**src/rtl/xaui_rx_deskew.sv**
```systemverilog
// xaui_rx_deskew: removes inter-lane skew on the 4-lane XAUI rx bus using ||A|| columns, runs LOSS/HUNT/ALIGNED.
// Latency: 1 + tap_i cycles per lane (tap_i = 0..MAX_SKEW-1, learned in HUNT); link_up follows state directly.
// Backpressure: none; one word per mgt_clk in and out, rx_valid qualifies the output word.
// Ports: mgt_rxdata/rxcharisk/codevalid/syncok/rxlock from the MGTs; mgt_enable_align and mgt_enchansync back to them;
//        rx_data/rx_charisk/rx_valid/link_up/code_err_cnt to the 10GbE/XAUI core.
module xaui_rx_deskew #(
  parameter int MAX_SKEW   = 4,
  parameter int ALIGN_LOSS = 4,
  parameter int SYNC_WAIT  = 64
) (
  input  logic        mgt_clk,
  input  logic        reset,
  input  logic [63:0] mgt_rxdata,
  input  logic [7:0]  mgt_rxcharisk,
  input  logic [7:0]  mgt_codevalid,
  input  logic [3:0]  mgt_syncok,
  input  logic [3:0]  mgt_rxlock,
  output logic [3:0]  mgt_enable_align,
  output logic        mgt_enchansync,
  output logic [63:0] rx_data,
  output logic [7:0]  rx_charisk,
  output logic        rx_valid,
  output logic        link_up,
  output logic [15:0] code_err_cnt
);
  localparam int TW = $clog2(MAX_SKEW);
  localparam int SW = (SYNC_WAIT > 1) ? $clog2(SYNC_WAIT) : 1;
  localparam int BW = $clog2(ALIGN_LOSS + 1);
  localparam logic [7:0] K28_3 = 8'h7C;

  typedef enum logic [1:0] {LOSS, HUNT, ALIGNED} state_t;
  typedef struct packed {
    logic [15:0] d;
    logic [1:0]  k;
    logic [1:0]  cv;
  } lane_t;

  state_t        state;
  lane_t         in_lane [4];
  lane_t         dl      [4][MAX_SKEW-1];
  lane_t         dly     [4];
  logic [TW-1:0] tap     [4];
  logic [TW-1:0] off     [4];
  logic [TW-1:0] off_n   [4];
  logic [TW-1:0] w, wn, hmax;
  logic          hunting;
  logic [3:0]    got, got_n;
  logic [SW-1:0] stab_cnt;
  logic [BW-1:0] bad_cnt;
  logic [3:0]    a_in, a_dly;
  logic          b1_in, b1_dly;
  logic [63:0]   dly_data;
  logic [7:0]    dly_k;
  logic [3:0]    n_err;
  logic [16:0]   err_sum;
  logic          link_loss, dup, bad_col, good_col, leave;

  always_comb begin
    a_in     = '0;
    a_dly    = '0;
    b1_in    = 1'b0;
    b1_dly   = 1'b0;
    n_err    = '0;
    dly_data = '0;
    dly_k    = '0;
    for (int i = 0; i < 4; i++) begin
      in_lane[i] = '{d: mgt_rxdata[16*i +: 16], k: mgt_rxcharisk[2*i +: 2], cv: mgt_codevalid[2*i +: 2]};
      // tap 0 bypasses the delay line; tap n reads the n-th stage
      dly[i] = (tap[i] == '0) ? in_lane[i] : dl[i][tap[i] - TW'(1)];
      a_in[i]  = in_lane[i].k[0] && (in_lane[i].d[7:0] == K28_3);
      a_dly[i] = dly[i].k[0] && (dly[i].d[7:0] == K28_3);
      b1_in    = b1_in  | (in_lane[i].k[1] && (in_lane[i].d[15:8] == K28_3));
      b1_dly   = b1_dly | (dly[i].k[1] && (dly[i].d[15:8] == K28_3));
      dly_data[16*i +: 16] = dly[i].d;
      dly_k[2*i +: 2]      = dly[i].k;
      n_err = n_err + {3'b000, ~dly[i].cv[0]} + {3'b000, ~dly[i].cv[1]};
    end
  end

  // Hunt bookkeeping: offsets are window positions at which each lane's A arrived.
  always_comb begin
    link_loss = ~&{mgt_syncok, mgt_rxlock};
    dup       = hunting & |(a_in & got);
    wn        = hunting ? w + TW'(1) : '0;
    got_n     = (hunting ? got : 4'h0) | a_in;
    hmax      = '0;
    for (int i = 0; i < 4; i++) begin
      off_n[i] = (a_in[i] && !(hunting && got[i])) ? wn : off[i];
      if (off_n[i] > hmax) hmax = off_n[i];
    end
    bad_col  = b1_dly | (|a_dly & ~&a_dly);
    good_col = &a_dly & ~b1_dly;
    leave    = link_loss | (bad_col && (bad_cnt == BW'(ALIGN_LOSS - 1)));
    err_sum  = {1'b0, code_err_cnt} + 17'(n_err);
  end

  // Delay lines shift unconditionally so they are full of live data when taps load.
  always_ff @(posedge mgt_clk) begin
    if (reset) begin
      for (int i = 0; i < 4; i++)
        for (int k = 0; k < MAX_SKEW - 1; k++) dl[i][k] <= '0;
    end else begin
      for (int i = 0; i < 4; i++) begin
        dl[i][0] <= in_lane[i];
        for (int k = 1; k < MAX_SKEW - 1; k++) dl[i][k] <= dl[i][k-1];
      end
    end
  end

  always_ff @(posedge mgt_clk) begin
    if (reset) begin
      state        <= LOSS;
      stab_cnt     <= '0;
      hunting      <= 1'b0;
      w            <= '0;
      got          <= '0;
      bad_cnt      <= '0;
      rx_valid     <= 1'b0;
      rx_data      <= '0;
      rx_charisk   <= '0;
      code_err_cnt <= '0;
      for (int i = 0; i < 4; i++) begin
        off[i] <= '0;
        tap[i] <= '0;
      end
    end else begin
      if (state == ALIGNED && !leave) begin
        rx_valid   <= 1'b1;
        rx_data    <= dly_data;
        rx_charisk <= dly_k;
      end else begin
        rx_valid   <= 1'b0;
        rx_data    <= '0;
        rx_charisk <= '0;
      end
      if (state == ALIGNED) code_err_cnt <= err_sum[16] ? 16'hFFFF : err_sum[15:0];

      if (link_loss) begin
        state    <= LOSS;
        stab_cnt <= '0;
        hunting  <= 1'b0;
        got      <= '0;
      end else begin
        case (state)
          LOSS: begin
            if (stab_cnt == SW'(SYNC_WAIT - 1)) begin
              state    <= HUNT;
              stab_cnt <= '0;
            end else begin
              stab_cnt <= stab_cnt + SW'(1);
            end
          end
          HUNT: begin
            if (b1_in || dup) begin
              hunting <= 1'b0;
              got     <= '0;
            end else if (hunting || |a_in) begin
              if (&got_n) begin
                for (int i = 0; i < 4; i++) tap[i] <= hmax - off_n[i];
                state   <= ALIGNED;
                hunting <= 1'b0;
                got     <= '0;
                bad_cnt <= '0;
              end else if (hunting && wn == TW'(MAX_SKEW - 1)) begin
                hunting <= 1'b0;
                got     <= '0;
              end else begin
                hunting <= 1'b1;
                got     <= got_n;
                w       <= wn;
                for (int i = 0; i < 4; i++) off[i] <= off_n[i];
              end
            end
          end
          ALIGNED: begin
            if (bad_col) begin
              if (bad_cnt == BW'(ALIGN_LOSS - 1)) begin
                state   <= HUNT;
                bad_cnt <= '0;
              end else begin
                bad_cnt <= bad_cnt + BW'(1);
              end
            end else if (good_col) begin
              bad_cnt <= '0;
            end
          end
          default: state <= LOSS;
        endcase
      end
    end
  end

  assign link_up          = (state == ALIGNED);
  assign mgt_enable_align = link_up ? 4'h0 : 4'hF;
  assign mgt_enchansync   = 1'b0;

endmodule

```
**config.mk**
```make
export PLATFORM = asap7
export DESIGN_NAME = xaui_rx_deskew
export DESIGN_NICKNAME = d
export VERILOG_FILES = /design/src/rtl/xaui_rx_deskew.sv
export SDC_FILE = /design/constraint.sdc
export NUM_CORES = 1
export LEC_CHECK = 0
export BUFFER_PORTS_ARGS = -buffer_cell BUFx2_ASAP7_75t_R
export CORE_MARGIN = 1.2
export CORE_UTILIZATION = 25
export CORNER = WC
export DETAILED_ROUTE_END_ITERATION = 10
export GPL_TIMING_DRIVEN = 0
export PLACE_DENSITY = 0.47
export SYNTH_ARGS = -nofsm -noshare
export SYNTH_HDL_FRONTEND = slang
export SYNTH_SLANG_ARGS = --single-unit
```
**constraint.sdc**
```tcl
# times in ps, capacitances in fF
create_clock -name mgt_clk -period 1910 [get_ports mgt_clk]
set_input_delay 191 -clock mgt_clk [delete_from_list [all_inputs] [get_ports mgt_clk]]
set_output_delay 191 -clock mgt_clk [all_outputs]
set_load 0.5 [all_outputs]
```
-- Yosys cells after proc, flatten, opt, wreduce, memory -nomap -nowiden
Memory sizes are Yosys's and may differ from the RTL's.
Index checks and enable logic that the tools add are counted.
- flip-flop bits (word level): 107
- bits in latches: 0
- RAM bits: 256
- memory bits (read-only): 0
- input bits: 90
- output and inout bits: 95
- word-level logic and storage cells: 262
- memories kept: 3
- memories (name ; words ; bits a word ; read ports ; clocked after memory_dff ; wr ports ; line ; text):
    dl ; 4 ; 60 ; 4 ; 0 ; 4 ; 40 ; lane_t dl [4][MAX_SKEW-1];
    off ; 4 ; 2 ; 4 ; 0 ; 4 ; 43 ; logic [TW-1:0] off [4];
    tap ; 4 ; 2 ; 4 ; 0 ; 4 ; 42 ; logic [TW-1:0] tap [4];
- add/sub/neg operators: 19
- multipliers: 0
- div/mod/pow operators: 0
- order comparisons: 8
- equality and inequality tests: 28
- shift-type cells: 0
- muxes and demuxes: 88
- bitwise logic cells: 51
- reductions and logical operators: 55
- operator list (cell ; number):
    20-bit 2-to-1 mux ; 24
    20-bit binary-select mux with 2-bit select ; 4
    8-bit by 7-bit == test with 1-bit output, second input constant ; 16
    2-bit 2-to-1 mux ; 23
    1-bit OR ; 28
    1-bit logical AND ; 27
    13-bit AND reduction ; 2
    4-bit 2-to-1 mux ; 6
    1-bit 2-to-1 mux ; 21
    3-bit 2-to-1 mux ; 6
    16-bit by 4-bit adder with 17-bit output ; 1
    4-bit by 1-bit adder with 4-bit output ; 4
    16-bit 2-to-1 mux ; 1
    1-bit NOT ; 14
    3-bit greater-or-equal comparator, second input constant ; 4
    2-bit NOT with 3-bit output ; 4
    4-bit OR reduction ; 3
    2-bit zero test ; 5
    2-bit inequality test, second input constant ; 4
    4-bit AND reduction ; 2
    8-bit AND reduction ; 1
    2-bit by 1-bit subtractor with 2-bit output, second input constant ; 4
    2-bit subtractor ; 4
    1-bit zero test ; 7
    25 further kinds ; 34

-- Longest topological paths before layout
An unclocked memory read counts as a cell.
- depth in word-level cells: 19
- gate-level depth with buffers: 20
- mapped depth without buffers: 17

-- Least setup slack after synthesis
Ideal clock, no wire load.
- kind: reg2reg
- start: memory tap[1][0] in the netlist's numbering
- end: register code_err_cnt[11]
- setup time: 30.0 ps
- arrival: 1137.4 ps
- required time: 1880.0 ps
- slack: 742.6 ps
- stages on the path, launching flop included: 21
- buffers on the path: 3
- period minus slack after synthesis: 1167.4 ps
- cells stage by stage: DFFHQNx1 > BUFx4f > BUFx2 > BUFx2 > NAND2x1 > OA211x2 > AO21x1 > FAx1 > INVx1 > FAx1 > INVx1 > FAx1 > FAx1 > FAx1 > INVx1 > MAJx2 > OR5x1 > OR4x1 > NOR2x1 > OR3x1 > AND4x1
- RTL lines (what ; line ; text):
    start: declaration ; 42 ;
    end signal: assignment ; 136 ; if (state == ALIGNED) code_err_cnt <= err_sum[16] ? 16'hFFFF : err_sum[15:0];
    end: declaration ; 24 ; output logic [15:0] code_err_cnt

==> impl_metrics.csv <==
group,metric,value,unit
die,die_w,33.46,um
drt,dr_wl_m3,3.054,mm
die,dieHeight,33.46,um
pwr,power_frac_comb,7.5,%
grt,grt.overflow.total,0,
grt,grtUsageTotal,6.634,%
cts,cts_tree,"built",
drt,route.detailed.drc,0,
sta,slew_headroom,45.67,%
sta,tns,0,ps
die,die_area,0.001120,mm2
die,io_pins,185,
drt,drt-m2-wl,2.752,mm
placed_design,hpwl,4.870,mm
grt,grt_pass1_wl,9.059,mm
grt,grt_pass1_vias,14439,
pwr,p_int,271.5,uW
placed_design,place_ws,619.3,ps
cells_and_area,areaGrowthSynthToFinish,12.91,%
setup_path,crit_path_max_fanout,10,
yosys,syn_avg_cell_area,0.1371,um2
yosys,synth_top_cell_by_area,"DFFHQNx1",
setup_path,cp_slowest_stage_delay,134,ps
die,coreArea,954.1,um2
cts,htreeDepth,1,
drt,routedWlPerCell,2.808,um
sta,hold_viol,0,
cells_and_area,layout-drive-gt1-share,37.61,%
sta,skew,14.95,ps
setup_path,crit_path_start_kind,"flop",
cts,cts_buffers,23,
pwr,ir_worst_vdd,0.5832,mV
setup_path,worst_setup_path_end_kind,"flop",
cts,clkSlewWorstSetupHoldPaths,24,ps
sta,max_freq,773.3,MHz
cts,hold_buffers,0,
flow_run,cap_violations,0,
yosys,syn-num-nets,1854,
yosys,yosysWarnings,1,
sta,finalSetupViolations,0,
setup_path,rr_endpoint,"code_err_cnt[11]",
drt,ant_nets,0,
drt,wl,6.365,mm
cts,post-cts-setup-buffer-count,0,
cts,clk_latency,137,ps
sta,fin_crit_sh,67.70,%
cells_and_area,layout_commonest_cell,"DFFHQNx1",
die,rows,114,
sta,finalMaxSlewViolations,0,
hold_path,min_path_type,"reg2reg",
hold_path,hold_path_depth,1,
cells_and_area,layout_common_cells,"DFFHQNx1, BUFx2, NOR2x1",
drt,vias,15727,
sta,rsz0062_at_grt,"false",
sta,worst_pin_slew,173.8,ps
hold_path,hold_start,"dl[3][57]",
cells_and_area,regArea,105.9,um2
pwr,p_seq_share,52.2,%
yosys,synthCells,1759,
pwr,powerDensity,1302,mW/mm2
yosys,async_reset_ff_share,0,%
setup_path,rr_startpoint,"tap[0][0]",
cts,cts_buffer_depth,3,
hold_path,hold-path-endpoint,"dl[3][37]",
drt,drt_iter0_markers,260,
drt,vias_per_cell,6.937,
status,status,"finished, final reports clean",
yosys,synth_area,241.2,um2
setup_path,ff2ff_path_depth,20,
yosys,yosys.area.top_type_share,43.88,%
sta,fin_crit,1293,ps
placed_design,gp_congestion,0.5595,
setup_path,cp_cell_sequence,"BUFx6f > BUFx3 > BUFx2 > NAND2x1 > OA211x2 > AO21x1 > FAx1 > INVx1 > FAx1 > INVx1 > FAx1 > FAx1 > FAx1 > INVx1 > MAJx2 > OR5x1 > OR4x1 > NOR2x1 > OR3x1 > AND4x1",
drt,dr_wl_m4,355,um
cts,clkSinkCount,363,
cts,cts_resized,0,
sta,worst_slack,616.8,ps
yosys,synth-seq-area-share,43.88,%
pwr,p_leak,3.418,uW
setup_path,worstSetupPathType,"reg2reg",
drt,drtPass1Iterations,4,
setup_path,crit_top_cell,"FAx1",
yosys,synth_ff_type,"DFFHQNx1",
pwr,power.share.clock,40.2,%
cells_and_area,multiInputGateArea,116.7,um2
pwr,p_switching,79.87,uW
pwr,switching_share,22.51,%
die,start_util,25.29,%
cells_and_area,fin_nets,2061,
setup_path,critPathSlowestCell,"FAx1",
cells_and_area,antenna_cells,0,
setup_path,cp.required,2015,ps
yosys,post_synth_num_cell_types,48,
cells_and_area,n_fill_cell,4260,
grt,grt_start_max_net_pins,22,
setup_path,reg2reg_slack,617,ps
cts,clockRootBuffer,"BUFx8",
yosys,ys_top_cells_by_area,"DFFHQNx1, NOR2x1, AND2x2, AO211x2, NAND2x1",
setup_path,arrival,1398,ps
yosys,synth_seq_cells,363,
placed_design,port_buffers,182,
## synth_stat cells, types with 21 or more instances
cell      number
DFFHQNx1     363
NOR2x1       220
INVx1        168
AND2x2       164
NAND2x1      108
AO21x1        93
BUFx2         92
AOI21x1       77
OR2x2         55
AO211x2       52
OA211x2       52
OA21x2        30
AND3x1        29
OR3x1         26
AND4x1        22
AO22x1        21
## stage by stage
stage | utilization (%) | total power [uW] | instance area [um2] | hold WS [ps] | std cells
floorplan | - | 210.2 | 241.2 | 76.12 | 1759
global placement | 27.55 | 217.6 | 262.8 | 76.80 | 2227
detailed placement | 27.55 | 217.9 | 262.8 | 77.59 | 2227
CTS | 28.55 | 358.0 | 272.4 | 70.19 | 2267
global route | 28.55 | 364.5 | 272.4 | 72.20 | 2267
finish | 28.55 | 354.8 | 272.4 | 72.57 | 2267
## layout make-up
type,count,area share (%)
plain buffers,124,4.015
tie cells,1,0.01606
clock inverters,6,0.1820
repair buffers,182,4.871
flip-flops and latches,363,38.86
well taps,286,3.062
multi-input cells,1096,42.83
clock buffers,34,3.319
inverters,175,2.848
## power groups by stage
stage               Clock, uW  Combinational (uW)  Sequential [uW]
global route              151                28.1              185
global placement            0                26.7              191
finish                    143                26.7              185
floorplan                   0                19.6              191
CTS                       146                27.0              185
detailed placement          0                26.9              191
## critical path, delay by kind of cell (launching register included)
family	cells	cell delay, ps
AO/OA/AOI/OAI	2	79
adder cells (fa/ha/maj)	6	533
buffers and inverters	6	241
flip-flops	1	82
AND/OR/NAND/NOR	6	322
## state kept, by name (all words and copies together), names as in the netlist
| name | cells |
|---|---|
| bad_cnt | 3 |
| code_err_cnt | 16 |
| dl | 240 |
| got | 4 |
| hunting | 1 |
| off | 8 |
| rx_charisk | 8 |
| rx_data | 64 |
| rx_valid | 1 |
| stab_cnt | 6 |
| state | 2 |
| tap | 8 |
| w | 2 |
## kinds of logic after synthesis
| kind of cell | after synthesis | synth area share, % |
|---|---|---|
| xor+xnor | 14 | 0.9307 |
| buf+inv | 299 | 7.748 |
| compound gates | 392 | 21.14 |
| flops | 363 | 43.88 |
| simple gates | 681 | 25.64 |
| fa+ha+maj | 9 | 0.6406 |
| other cells | 1 | 0.01813 |
## how the worst max path moves through the flow
stage,start,endpoint,slack (ps)
floorplan,tap[1][0],code_err_cnt[11],743
detailed placement,tap[0][0],code_err_cnt[11],619
global placement,tap[0][0],code_err_cnt[11],632
CTS,tap[0][0],code_err_cnt[11],614
global route,tap[0][0],code_err_cnt[11],561
finish,tap[0][0],code_err_cnt[11],617
## routing by layer
metal	vias to the layer above	share of wire (%)	GRT usage (%)
M1	6206	-	-
M2	8772	43	15.74
M3	581	48	13.66
M4	168	5.6	1.309
M5	0	3.2	1.449
M6	0	0	0
M7	-	0	0
(Power assumes the default switching activity.)
